`config.mk`:
```
export PLATFORM = asap7
export DESIGN_NAME = pipe_regs_flat
export DESIGN_NICKNAME = d
export VERILOG_FILES = /design/src/rtl/pipe_pkg.sv /design/src/rtl/pipe_regs_if.sv /design/src/rtl/pipe_stage_reg.sv /design/src/rtl/pipe_regs.sv /design/src/flat_wrapper.sv
export SDC_FILE = /design/constraint.sdc
export NUM_CORES = 1
export LEC_CHECK = 0
export BUFFER_PORTS_ARGS = -buffer_cell BUFx2_ASAP7_75t_R
export CAP_MARGIN = 20
export CORE_MARGIN = 1.2
export CORE_UTILIZATION = 48
export CORNER = BC
export DETAILED_ROUTE_END_ITERATION = 16
export PLACE_DENSITY = 0.78
export SYNTH_ARGS = -nofsm -noshare
export SYNTH_HDL_FRONTEND = slang
export SYNTH_SLANG_ARGS = --single-unit
```
`constraint.sdc`:
```
# times in ps, capacitances in fF
create_clock -name clk -period 780 [get_ports clk]
set_input_delay 0 -clock clk [delete_from_list [all_inputs] [get_ports clk]]
set_output_delay 0 -clock clk [all_outputs]
set_load 1 [all_outputs]
```
`src/rtl/pipe_pkg.sv`:
```
// pipe_pkg: shared types and constants for the MIPS pipeline register slice.
//   NOP_INSTR         - instruction word used for bubbles (sll $0,$0,0)
//   DEFAULT_RESET_PC  - fetch address after reset
//   stage_bundle_t    - {instr, pc8, valid} carried by every inter-stage register
package pipe_pkg;

  localparam logic [31:0] NOP_INSTR        = 32'h0000_0000;
  localparam logic [31:0] DEFAULT_RESET_PC = 32'h0000_3000;
  localparam int          NUM_STAGES       = 4;  // IF/ID, ID/EX, EX/MEM, MEM/WB

  typedef struct packed {
    logic [31:0] instr;
    logic [31:0] pc8;
    logic        valid;
  } stage_bundle_t;

  // Bubble decodes as no class in the hazard unit: no forwarding, no stall.
  localparam stage_bundle_t STAGE_BUBBLE = '{instr: NOP_INSTR, pc8: 32'h0, valid: 1'b0};

endpackage

```
`src/rtl/pipe_regs_if.sv`:
```
// pipe_regs_if: groups the hazard-unit controls, fetch inputs and per-stage
// outputs of pipe_regs.
//   slave  - pipe_regs side (consumes controls, drives stage outputs)
//   master - hazard unit / fetch side
// With PIPE_PERF_EN defined the interface also carries the performance
// counters cycle_cnt, stall_cnt and retire_cnt.
interface pipe_regs_if;
  logic        PC_EN;
  logic        IFID_EN;
  logic        IDEX_CLR;
  logic [31:0] NPC;
  logic [31:0] InstrF;
  logic        movzE;

  logic [31:0] PC;
  logic [31:0] InstructionD, InstructionE, InstructionM, InstructionW;
  logic [31:0] PC8D, PC8E, PC8M, PC8W;
  logic        validD, validE, validM, validW;
  logic        movzM, movzW;
`ifdef PIPE_PERF_EN
  logic [31:0] cycle_cnt, stall_cnt, retire_cnt;
`endif

  modport slave (
    input  PC_EN, IFID_EN, IDEX_CLR, NPC, InstrF, movzE,
    output PC,
    output InstructionD, InstructionE, InstructionM, InstructionW,
    output PC8D, PC8E, PC8M, PC8W,
    output validD, validE, validM, validW,
    output movzM, movzW
`ifdef PIPE_PERF_EN
    , output cycle_cnt, stall_cnt, retire_cnt
`endif
  );

  modport master (
    output PC_EN, IFID_EN, IDEX_CLR, NPC, InstrF, movzE,
    input  PC,
    input  InstructionD, InstructionE, InstructionM, InstructionW,
    input  PC8D, PC8E, PC8M, PC8W,
    input  validD, validE, validM, validW,
    input  movzM, movzW
`ifdef PIPE_PERF_EN
    , input cycle_cnt, stall_cnt, retire_cnt
`endif
  );
endinterface

```
`src/rtl/pipe_stage_reg.sv`:
```
// pipe_stage_reg: one inter-stage register holding a stage_bundle_t.
//   clk, reset - rising-edge clock, async active-high reset (loads bubble)
//   en         - load d (0 = hold)
//   clr        - load bubble; wins over en
//   d, q       - stage bundle in / out
module pipe_stage_reg
  import pipe_pkg::*;
(
  input  logic          clk,
  input  logic          reset,
  input  logic          en,
  input  logic          clr,
  input  stage_bundle_t d,
  output stage_bundle_t q
);

  stage_bundle_t q_q;

  always_ff @(posedge clk or posedge reset) begin
    if (reset)    q_q <= STAGE_BUBBLE;
    else if (clr) q_q <= STAGE_BUBBLE;
    else if (en)  q_q <= d;
  end

  assign q = q_q;

endmodule

```
`src/rtl/pipe_regs.sv`:
```
// pipe_regs: PC register plus IF/ID, ID/EX, EX/MEM, MEM/WB pipeline registers.
//   clk    - rising-edge clock
//   reset  - asynchronous active-high reset
//   bus    - pipe_regs_if.slave: PC_EN / IFID_EN / IDEX_CLR from the hazard
//            unit, NPC, InstrF, movzE in; PC, Instruction*/PC8*/valid*,
//            movzM/movzW out (all outputs are flops)
// Optional macro PIPE_PERF_EN adds cycle/stall/retire counters.
module pipe_regs
  import pipe_pkg::*;
#(
  parameter logic [31:0] RESET_PC = DEFAULT_RESET_PC
) (
  input  logic        clk,
  input  logic        reset,
  pipe_regs_if.slave  bus
);

  logic [31:0] pc_q, pc_d;
  logic        movzm_q, movzw_q;

  stage_bundle_t [NUM_STAGES-1:0] stg_d, stg_q;
  logic          [NUM_STAGES-1:0] stg_en, stg_clr;

  // PC
  assign pc_d = bus.PC_EN ? bus.NPC : pc_q;

  always_ff @(posedge clk or posedge reset) begin
    if (reset) pc_q <= RESET_PC;
    else       pc_q <= pc_d;
  end

  // Stage 0 captures the fetch; later stages shift the previous one.
  // PC+8 wraps at 32 bits.
  always_comb begin
    stg_d[0] = '{instr: bus.InstrF, pc8: pc_q + 32'd8, valid: 1'b1};
    for (int s = 1; s < NUM_STAGES; s++) stg_d[s] = stg_q[s-1];
  end

  // Only IF/ID can hold, only ID/EX can be flushed; M and W always advance.
  assign stg_en  = {1'b1, 1'b1, 1'b1, bus.IFID_EN};
  assign stg_clr = {1'b0, 1'b0, bus.IDEX_CLR, 1'b0};

  generate
    for (genvar s = 0; s < NUM_STAGES; s++) begin : g_stage
      pipe_stage_reg u_reg (
        .clk   (clk),
        .reset (reset),
        .en    (stg_en[s]),
        .clr   (stg_clr[s]),
        .d     (stg_d[s]),
        .q     (stg_q[s])
      );
    end
  endgenerate

  // movz condition is only meaningful for a real instruction in E.
  always_ff @(posedge clk or posedge reset) begin
    if (reset) begin
      movzm_q <= 1'b0;
      movzw_q <= 1'b0;
    end else begin
      movzm_q <= bus.movzE & stg_q[1].valid;
      movzw_q <= movzm_q;
    end
  end

  assign bus.PC           = pc_q;
  assign bus.InstructionD = stg_q[0].instr;
  assign bus.InstructionE = stg_q[1].instr;
  assign bus.InstructionM = stg_q[2].instr;
  assign bus.InstructionW = stg_q[3].instr;
  assign bus.PC8D         = stg_q[0].pc8;
  assign bus.PC8E         = stg_q[1].pc8;
  assign bus.PC8M         = stg_q[2].pc8;
  assign bus.PC8W         = stg_q[3].pc8;
  assign bus.validD       = stg_q[0].valid;
  assign bus.validE       = stg_q[1].valid;
  assign bus.validM       = stg_q[2].valid;
  assign bus.validW       = stg_q[3].valid;
  assign bus.movzM        = movzm_q;
  assign bus.movzW        = movzw_q;

`ifdef PIPE_PERF_EN
  logic [31:0] cycle_q, stall_q, retire_q;

  always_ff @(posedge clk or posedge reset) begin
    if (reset) begin
      cycle_q  <= '0;
      stall_q  <= '0;
      retire_q <= '0;
    end else begin
      cycle_q  <= cycle_q + 32'd1;
      if (bus.IDEX_CLR)   stall_q  <= stall_q + 32'd1;
      if (stg_q[3].valid) retire_q <= retire_q + 32'd1;
    end
  end

  assign bus.cycle_cnt  = cycle_q;
  assign bus.stall_cnt  = stall_q;
  assign bus.retire_cnt = retire_q;
`endif

endmodule

```
`src/flat_wrapper.sv`:
```
// flat-port wrapper written by rule: the top's interface ports become plain ports
module pipe_regs_flat import pipe_pkg::*;
#(
  parameter logic [31:0] RESET_PC = DEFAULT_RESET_PC
)
  (clk, reset, bus_PC_EN, bus_IFID_EN, bus_IDEX_CLR, bus_NPC, bus_InstrF, bus_movzE, bus_PC, bus_InstructionD, bus_InstructionE, bus_InstructionM, bus_InstructionW, bus_PC8D, bus_PC8E, bus_PC8M, bus_PC8W, bus_validD, bus_validE, bus_validM, bus_validW, bus_movzM, bus_movzW);
  pipe_regs_if bus_i ();
  input  logic clk;
  input  logic reset;
  input wire logic [$bits(bus_i.PC_EN)-1:0] bus_PC_EN;
  input wire logic [$bits(bus_i.IFID_EN)-1:0] bus_IFID_EN;
  input wire logic [$bits(bus_i.IDEX_CLR)-1:0] bus_IDEX_CLR;
  input wire logic [$bits(bus_i.NPC)-1:0] bus_NPC;
  input wire logic [$bits(bus_i.InstrF)-1:0] bus_InstrF;
  input wire logic [$bits(bus_i.movzE)-1:0] bus_movzE;
  output wire logic [$bits(bus_i.PC)-1:0] bus_PC;
  output wire logic [$bits(bus_i.InstructionD)-1:0] bus_InstructionD;
  output wire logic [$bits(bus_i.InstructionE)-1:0] bus_InstructionE;
  output wire logic [$bits(bus_i.InstructionM)-1:0] bus_InstructionM;
  output wire logic [$bits(bus_i.InstructionW)-1:0] bus_InstructionW;
  output wire logic [$bits(bus_i.PC8D)-1:0] bus_PC8D;
  output wire logic [$bits(bus_i.PC8E)-1:0] bus_PC8E;
  output wire logic [$bits(bus_i.PC8M)-1:0] bus_PC8M;
  output wire logic [$bits(bus_i.PC8W)-1:0] bus_PC8W;
  output wire logic [$bits(bus_i.validD)-1:0] bus_validD;
  output wire logic [$bits(bus_i.validE)-1:0] bus_validE;
  output wire logic [$bits(bus_i.validM)-1:0] bus_validM;
  output wire logic [$bits(bus_i.validW)-1:0] bus_validW;
  output wire logic [$bits(bus_i.movzM)-1:0] bus_movzM;
  output wire logic [$bits(bus_i.movzW)-1:0] bus_movzW;
  assign bus_i.PC_EN = bus_PC_EN;
  assign bus_i.IFID_EN = bus_IFID_EN;
  assign bus_i.IDEX_CLR = bus_IDEX_CLR;
  assign bus_i.NPC = bus_NPC;
  assign bus_i.InstrF = bus_InstrF;
  assign bus_i.movzE = bus_movzE;
  assign bus_PC = bus_i.PC;
  assign bus_InstructionD = bus_i.InstructionD;
  assign bus_InstructionE = bus_i.InstructionE;
  assign bus_InstructionM = bus_i.InstructionM;
  assign bus_InstructionW = bus_i.InstructionW;
  assign bus_PC8D = bus_i.PC8D;
  assign bus_PC8E = bus_i.PC8E;
  assign bus_PC8M = bus_i.PC8M;
  assign bus_PC8W = bus_i.PC8W;
  assign bus_validD = bus_i.validD;
  assign bus_validE = bus_i.validE;
  assign bus_validM = bus_i.validM;
  assign bus_validW = bus_i.validW;
  assign bus_movzM = bus_i.movzM;
  assign bus_movzW = bus_i.movzW;
  pipe_regs #(.RESET_PC(RESET_PC)) u_core (.clk(clk), .reset(reset), .bus(bus_i));
endmodule
```
* Word level (Yosys, flattened, before mapping)
Index checks and enable logic that the tools add are counted.
** Operators by class
- Add/subtract/negate cells :: 1
- Multiplexer cells :: 1
- Bitwise operators :: 1
** Operator list (number)
- 65-bit 2-to-1 mux :: 1
- 32-bit by 4-bit adder with 32-bit output, second input constant :: 1
- 1-bit AND :: 1
** Storage, ports and cells
- Bits in registers :: 294
- Input port bits :: 70
- Output and inout bits :: 294
- Logic and storage cells :: 18

* Depth between registers and ports, before layout
Gate-level depths: netlist of the first run.
- Depth after elaboration :: 1
- Depth in mapped cells :: 6
- Gate-level depth less buffers :: 4

* Modules after synthesis
From an unflattened synthesis of the first run, not the netlist that was laid out.
** Second synthesis, totals
- Cells, all modules :: 1642
- Area total of the unflattened synthesis :: 230.451 um^2
** Modules (own cells, without submodules)
- pipe_stage_reg :: instances 4, cells an instance 349, area an instance 49.995 um^2, seq. area each 24.640 um^2
- pipe_regs :: instances 1, cells an instance 246, area an instance 30.472 um^2, seq. area each 12.889 um^2

* Least setup slack after synthesis of the first run
No wires, ideal clock.
- Path kind :: reg-to-reg
- Start :: register u_core.pc_q[4], in the netlist u_core.bus.PC[4]
- End :: register u_core.g_stage[0].u_reg.q_q, in the netlist u_core.g_stage[0].u_reg.q[20]
- Library setup time :: 5.9 ps
- Data arrival time :: 207.1 ps
- Data required time :: 774.1 ps
- Slack :: 566.9 ps
- Cell stages (with the launch flop) :: 7
- Buffers on the path :: 2
- Period minus slack after synthesis :: 213.1 ps
- Cells stage by stage :: DFFASRHQNx1 -> OR5x1 -> OR5x1 -> BUFx3 -> BUFx6f -> OR4x1 -> OA211x2
** On the way
- Word-level cells in the longest chain between the ends :: 1
** RTL lines
- from (decl) :: line pipe_regs.sv:18 : logic [31:0] pc_q, pc_d;
- from (signal assigned) :: line pipe_regs.sv:29 : else pc_q <= pc_d;
- 32-bit by 4-bit adder with 32-bit output :: line pipe_regs.sv:35 : stg_d[0] = '{instr: bus.InstrF, pc8: pc_q + 32'd8, valid: 1'b1};
- to (signal assigned) :: line pipe_stage_reg.sv:20 : if (reset) q_q <= STAGE_BUBBLE;
- to (signal assigned) :: line pipe_stage_reg.sv:21 : else if (clr) q_q <= STAGE_BUBBLE;
- to (signal assigned) :: line pipe_stage_reg.sv:22 : else if (en) q_q <= d;
- to (decl) :: line pipe_stage_reg.sv:17 : stage_bundle_t q_q;
No other way between the ends.
A chain may end at the register's enable or synchronous reset.

==> flow_metrics.tcl, run 1 <==
set metrics [dict create \
    status "finished with violations" \
    failed_checks "hold timing" \
    synth-seq-cells 294 \
    tightest_slew_ps 291.6 \
    netlist.area_leader.share_pct 68.32 \
    final.setup_skew_ps 5.265 \
    grt_pass1_vias 11690 \
    wl_m2_um 1170 \
    grt_max_degree 132 \
    setup_tns_ps 0 \
    yosysMostFrequentCell "INVx1" \
    yosysWarnings 1 \
    numCtsBuffers 34 \
    rows 67 \
    port_buffers 363 \
    cp_max_fo 69 \
    powerDensity_nw_per_um2 5240 \
    die_x_um 20.84 \
    cts_tree "done" \
    clock_path_buffers 3 \
    crit_start "bus_IFID_EN" \
    synth_cell_type_count 26 \
    synthArstFlopShare_pct 100.0 \
    synth_common_cells "328 x INVx1, 294 x DFFASRHQNx1, 77 x NOR2x1" \
    syn-cell-area_um2 163.1 \
    dr.pass1.iters 4 \
    synth_cells 1004 \
    first_iter_violations 254 \
    drc 0 \
    htreeDepth 2 \
    clock_latency_ps 70 \
    hold_path_class "in2async" \
    maxCapViolCount 0 \
    r2r_start "u_core.bus.PC[4]$_DFFE_PP0P_" \
    grt_pass1_wl_um 6197 \
    p_leak_nw 101.5 \
    fp.dieH_um 20.84 \
    area_delta_synth_final_pct 45.20 \
    hpwlAfterDp_um 2696 \
    ios 364 \
    startpoint_type "input port" \
    die_area_um2 434.1 \
    num_vias 12340 \
    root_buffer "BUFx4" \
    core_um2 332.1 \
    drt-wirelength-per-cell_um 1.901 \
    wl_m3_um 2179 \
    drive_gt1_share_pct 43.50 \
    route.m4.wl_um 476 \
    total_power_mw 1.241 \
    hold_viol_final 1 \
    n_antenna_cell 0 \
    highest_layer "M5" \
    whs_ps -2.058 \
    synth.area.top_cells "DFFASRHQNx1 68%, INVx1 8.8%, OA21x2 4.6%" \
    grt_usage_pct 11.17 \
    postCtsSetupBuffers 0 \
    final-setup-viol-count 0 \
    n_fill_cell 1391 \
    critical_path_class "in2reg" \
    avgViaCountPerCell 5.746 \
    gr-total-overflow 0 \
    path_clk_slew_ps 11 \
    fin_crit_ps 283.3 \
    arrival_ps 336 \
    crit_path_end_kind "flip-flop" \
    clkSinkCount 294 \
    syn_avg_cell_area_um2 0.1625 \
    synth_top_flop_cell "DFFASRHQNx1" \
    vdd.ir_drop.worst_uv 1588 \
    yosysSeqAreaShare_pct 68.32 \
    antenna_left 0 \
    timing.fmax_mhz 3530 \
    nets 2067 \
    finalCritPeriodShare_pct 36.32 \
    required_ps 832 \
    start_util_pct 49.12 \
    report.final.slew_viol_count 0 \
    synth_top_cell_by_area "DFFASRHQNx1" \
    slew_headroom_pct 8.880 \
    rsz0062_at_grt "false" \
    gp_congestion 0.5936 \
    drt_wl_total_um 4084 \
]
repair_timing:
| action | in CTS | in global routing |
|---|---|---|
| resized for setup | 0 | 0 |
| hold endpoints to repair | 131 | 8 |
| hold buffers | 335 | 2 |
metal layers:
metal	track usage, %	up-vias
M7	0	-
M6	0	0
M5	3.888	0
M4	3.487	288
M3	25.40	971
M2	21.59	6520
M1	-	4564
cell type report:
cell class / count / area [µm²] / area share (%)
clock buffers: 52 / 8.252 / 3.484
clock inverters: 1 / 0.07290 / 0.03077
inverters: 328 / 14.39 / 6.075
multi-input cells: 340 / 34.19 / 14.43
flip-flops and latches: 294 / 111.5 / 47.05
well taps: 134 / 3.907 / 1.650
tie cells: 294 / 12.86 / 5.429
repair buffers: 705 / 51.76 / 21.85
registers in the layout (all words and copies together) (netlist names):
name,flops
u_core.g_stage.u_reg.q,260
u_core.bus.PC,32
u_core.bus.movzW,1
u_core.bus.movzM,1
critical path, stage by stage:
cell and delay [ps]:
BUFx2 10, BUFx2 63, INVx2 56, BUFx3 62, NAND2x1 34, OA21x2 19
BUFx2 14
path summary, 6_finish.rpt:
| check | to | slack, ps | depth (start not counted) |
|---|---|---|---|
| max reg2reg | u_core.g_stage[0].u_reg.q[20]$_DFFE_PP0P_ | 505 | 5 |
| min | u_core.g_stage[3].u_reg.q[30]$_DFF_PP0_ | -2 | 7 |
| max | u_core.g_stage[0].u_reg.q[36]$_DFFE_PP0P_ | 497 | 7 |
| min reg2reg | u_core.g_stage[2].u_reg.q[8]$_DFF_PP0_ | 29 | 1 |
| max in group asynchronous | u_core.bus.PC[13]$_DFFE_PP1P_ | 633 | 7 |
| min in group clk | u_core.bus.movzM$_DFF_PP0_ | 3 | 7 |
stage by stage:
stage                     std cells  hold slack (ps)  worst slack (ps)  util [%]  area, µm²
after global placement         1757            13.42             481.3     61.34      203.7
after CTS                      2145           0.2238             479.5     71.20      236.5
after floorplan                1297            1.479             20.00         -      176.0
after detailed placement       1757            14.15             478.0     61.34      203.7
after global routing           2148           0.4946             495.1     71.32      236.9
final                          2148           -2.058             496.7     71.32      236.9
layout by cell type, fill, tap and decap left out:
cell,instances
AND3x1,3
OA211x2,9
BUFx6f,2
BUFx4,5
INVx1,326
OAI21x1,17
AOI221x1,2
INVx3,2
BUFx2,711
BUFx12f,1
AOI21x1,2
NAND2x1,75
OR4x1,18
AND2x2,11
TIEHIx1,294
AO22x1,2
BUFx12,2
DFFASRHQNx1,294
OR3x1,9
BUFx3,2
OR2x2,8
AOI22x1,1
NOR3x1,3
AO31x2,6
NOR2x1,77
OA31x2,1
AO21x1,9
XNOR2x2,7
BUFx8,32
OR5x1,6
BUFx24,2
INVx2,1
OA21x2,74
logic make-up (layout without fill, tap and decap cells):
family,after synthesis,in the layout,share of synthesized area (%)
other,1,294,0.02681
DFF,294,294,68.32
AOI/OAI and AO/OA,123,123,8.607
xor gates and xnor gates,7,7,0.6882
and+or+nand+nor,210,210,11.66
buffers and inverters,369,1086,10.70
power breakdown:
| group | total [mW] | internal, mW | switching (mW) |
|---|---|---|---|
| Sequential | 0.532 | 0.499 | 0.0338 |
| Clock | 0.460 | 0.269 | 0.191 |
| Combinational | 0.249 | 0.125 | 0.125 |
| Total | 1.24 | 0.892 | 0.349 |
No activity file was read; power rests on OpenSTA's default activity.
==> run 2, diff against run 1 <==
--- a/config.mk
+++ b/config.mk
@@ -5,13 +5,14 @@
 export SDC_FILE = /design/constraint.sdc
 export NUM_CORES = 1
 export LEC_CHECK = 0
+export ABC_AREA = 1
 export BUFFER_PORTS_ARGS = -buffer_cell BUFx2_ASAP7_75t_R
 export CAP_MARGIN = 20
 export CORE_MARGIN = 1.2
-export CORE_UTILIZATION = 48
+export CORE_UTILIZATION = 53
 export CORNER = BC
 export DETAILED_ROUTE_END_ITERATION = 16
-export PLACE_DENSITY = 0.78
+export PLACE_DENSITY = 0.81
 export SYNTH_ARGS = -nofsm -noshare
 export SYNTH_HDL_FRONTEND = slang
 export SYNTH_SLANG_ARGS = --single-unit
==> constraint.sdc (replaced) <==
# times in ps, capacitances in fF
create_clock -name clk -period 270 [get_ports clk]
set_input_delay 0 -clock clk [delete_from_list [all_inputs] [get_ports clk]]
set_output_delay 0 -clock clk [all_outputs]
set_load 1 [all_outputs]
==> flow_metrics.tcl, run 2 <==
set metrics [dict create \
    netlist.area_leader.share_pct 68.06 \
    hold_path_class "in2reg" \
    syn-cell-area_um2 163.7 \
    port_buffers 363 \
    drc 0 \
    die_area_um2 399.1 \
    yosysWarnings 1 \
    core_um2 302.3 \
    synth_common_cells "307 x INVx1, 294 x DFFASRHQNx1, 181 x NOR2x1" \
    die_x_um 19.98 \
    drt_wl_total_um 4576 \
    post-place-cells 1777 \
    synth_cells 1013 \
    avgViaCountPerCell 5.926 \
    syn_avg_cell_area_um2 0.1616 \
    n_fill_cell 1136 \
    required_ps 321 \
    numCtsBuffers 34 \
    first_iter_violations 271 \
    vdd.ir_drop.worst_uv 4336 \
    htreeDepth 2 \
    status "finished, final reports clean" \
    slew_headroom_pct 33.52 \
    place_area_um2 205.9 \
    maxCapViolCount 0 \
    rsz0062_at_grt "false" \
    path_clk_slew_ps 14 \
    nets 2108 \
    synth.area.top_cells "DFFASRHQNx1 68%, NOR2x1 9.7%, INVx1 8.2%" \
    synth_top_flop_cell "DFFASRHQNx1" \
    clkSinkCount 294 \
    synth-seq-cells 294 \
    multi_input_area_um2 36.07 \
    grt_usage_pct 13.81 \
    hold_viol_final 0 \
    final-setup-viol-count 0 \
    setup_tns_ps 0 \
    path_common_cell "NAND2x2" \
    grt_pass1_wl_um 7007 \
    cts_tree "done" \
    yosysSeqAreaShare_pct 68.06 \
    largest_reg_flops 260 \
    hpwlAfterDp_um 2785 \
    yosysMostFrequentCell "INVx1" \
    antenna_left 0 \
    report.final.slew_viol_count 0 \
    rows 64 \
    cp_slowest_stage_delay_ps 58 \
    cp_cell_sequence "NOR2x2 > NAND2x2 > NOR2x2 > NAND2x2 > INVx2 > AOI21x1 > OAI21x1 > NAND2x2" \
    slowest_stage "DFFASRHQNx1" \
    crit_path_end_kind "flip-flop" \
    grt_pass1_vias 12250 \
    total_power_mw 3.408 \
    gp_congestion 0.5890 \
    arrival_ps 258 \
    synth_cell_type_count 25 \
    clock_latency_ps 68 \
    tightest_slew_ps 212.7 \
    n_antenna_cell 0 \
    postCtsSetupBuffers 0 \
    clock_path_buffers 3 \
    grt_max_degree 80 \
    layout_common_cells "725 x BUFx2, 306 x INVx1, 294 x DFFASRHQNx1, 294 x TIEHIx1, 181 x NOR2x1" \
    final_common_cell "BUFx2" \
    whs_ps 2.316 \
    ios 364 \
    dr.pass1.iters 4 \
    area_delta_synth_final_pct 46.30 \
    finalNonFillerCells 2183 \
    final.setup_skew_ps 5.027 \
    fin_crit_ps 206.4 \
    critical_path_class "reg2reg" \
    p_leak_nw 97.21 \
    final_util_pct 79.24 \
    drive_gt1_share_pct 39.46 \
    num_vias 12940 \
    worst_slack_ps 63.64 \
    powerDensity_nw_per_um2 14220 \
    cp_max_fo 7 \
    gr-total-overflow 0 \
    postLayoutCellArea_um2 239.6 \
    synthArstFlopShare_pct 100.0 \
    startpoint_type "flip-flop" \
    dp_slack_ps 73.36 \
    fp.dieH_um 19.98 \
    start_util_pct 54.16 \
    root_buffer "BUFx4" \
    timing.fmax_mhz 4846 \
    drt-wirelength-per-cell_um 2.096 \
    seq_area_um2 111.5 \
    finalCritPeriodShare_pct 76.43 \
    synth_top_cell_by_area "DFFASRHQNx1" \
]
run 2: changes by cell type after synthesis, moves of 8 or more:
cell / before / now
INVx1: 328 / 307
AND2x2: 11 / 2
OA211x2: 9 / 0
OR4x1: 18 / 0
NAND2x2: 0 / 8
OA21x2: 74 / 2
AO21x1: 9 / 84
NAND2x1: 75 / 40
NOR2x1: 77 / 181
OR3x1: 9 / 0
OR2x2: 8 / 0
run 2: logic make-up (layout without fill, tap and decap cells):
| logic type | Yosys count | after routing | synth area share (%) |
|---|---|---|---|
| compound gates | 117 | 117 | 6.990 |
| other cells | 1 | 294 | 0.02671 |
| buf+inv | 344 | 1093 | 9.883 |
| simple gates | 247 | 247 | 14.01 |
| flops | 294 | 294 | 68.06 |
| xor+xnor | 10 | 10 | 1.024 |
run 2: cell type report:
type / count / area share [%]
clock inverter: 1 / 0.03043
timing repair buffer: 731 / 22.53
sequential: 294 / 46.52
tap: 128 / 1.558
tie: 294 / 5.368
inverter: 309 / 5.684
multi-input combinational: 374 / 15.06
clock buffer: 52 / 3.250
run 2: layer usage:
| metal | GRT usage (%) | wire, µm | vias up |
|---|---|---|---|
| M1 | - | - | 4596 |
| M2 | 27.27 | 1278 | 6815 |
| M3 | 30.66 | 2411 | 1226 |
| M4 | 4.441 | 596 | 299 |
| M5 | 4.992 | 290 | 0 |
| M6 | 0 | 0 | 0 |
| M7 | 0 | 0 | - |
run 2: worst paths after layout:
path	start	depth (start not counted)	slack [ps]	endpoint
hold / removal	bus_InstrF[19]	7	2	u_core.g_stage[0].u_reg.q[52]$_DFFE_PP0P_
hold reg to reg	u_core.g_stage[2].u_reg.q[63]$_DFF_PP0_	1	30	u_core.g_stage[3].u_reg.q[63]$_DFF_PP0_
setup / recovery	u_core.bus.PC[3]$_DFFE_PP0P_	8	64	u_core.g_stage[0].u_reg.q[30]$_DFFE_PP0P_
max in group asynchronous	reset	9	160	u_core.bus.PC[16]$_DFFE_PP0P_
setup reg to reg	u_core.bus.PC[3]$_DFFE_PP0P_	8	64	u_core.g_stage[0].u_reg.q[30]$_DFFE_PP0P_
min in group asynchronous	reset	8	17	u_core.bus.PC[12]$_DFFE_PP1P_
run 2: where the power goes:
group,switching [mW],internal [mW]
logic,0.357,0.327
clock network,0.555,0.720
registers,0.102,1.35
total,1.01,2.39
run 2: critical path: cells and delay by family, from the launching register on:
kind,cells,cell delay (ps)
DFF,1,58
AOI/OAI and AO/OA,2,22
and+or+nand+nor,5,96
buffers and inverters,1,10
run 2: what timing repair did:
action,in CTS,in global routing
hold buffers,353,0
endpoints found under the setup margin,0,0
endpoints found under the hold margin,303,0
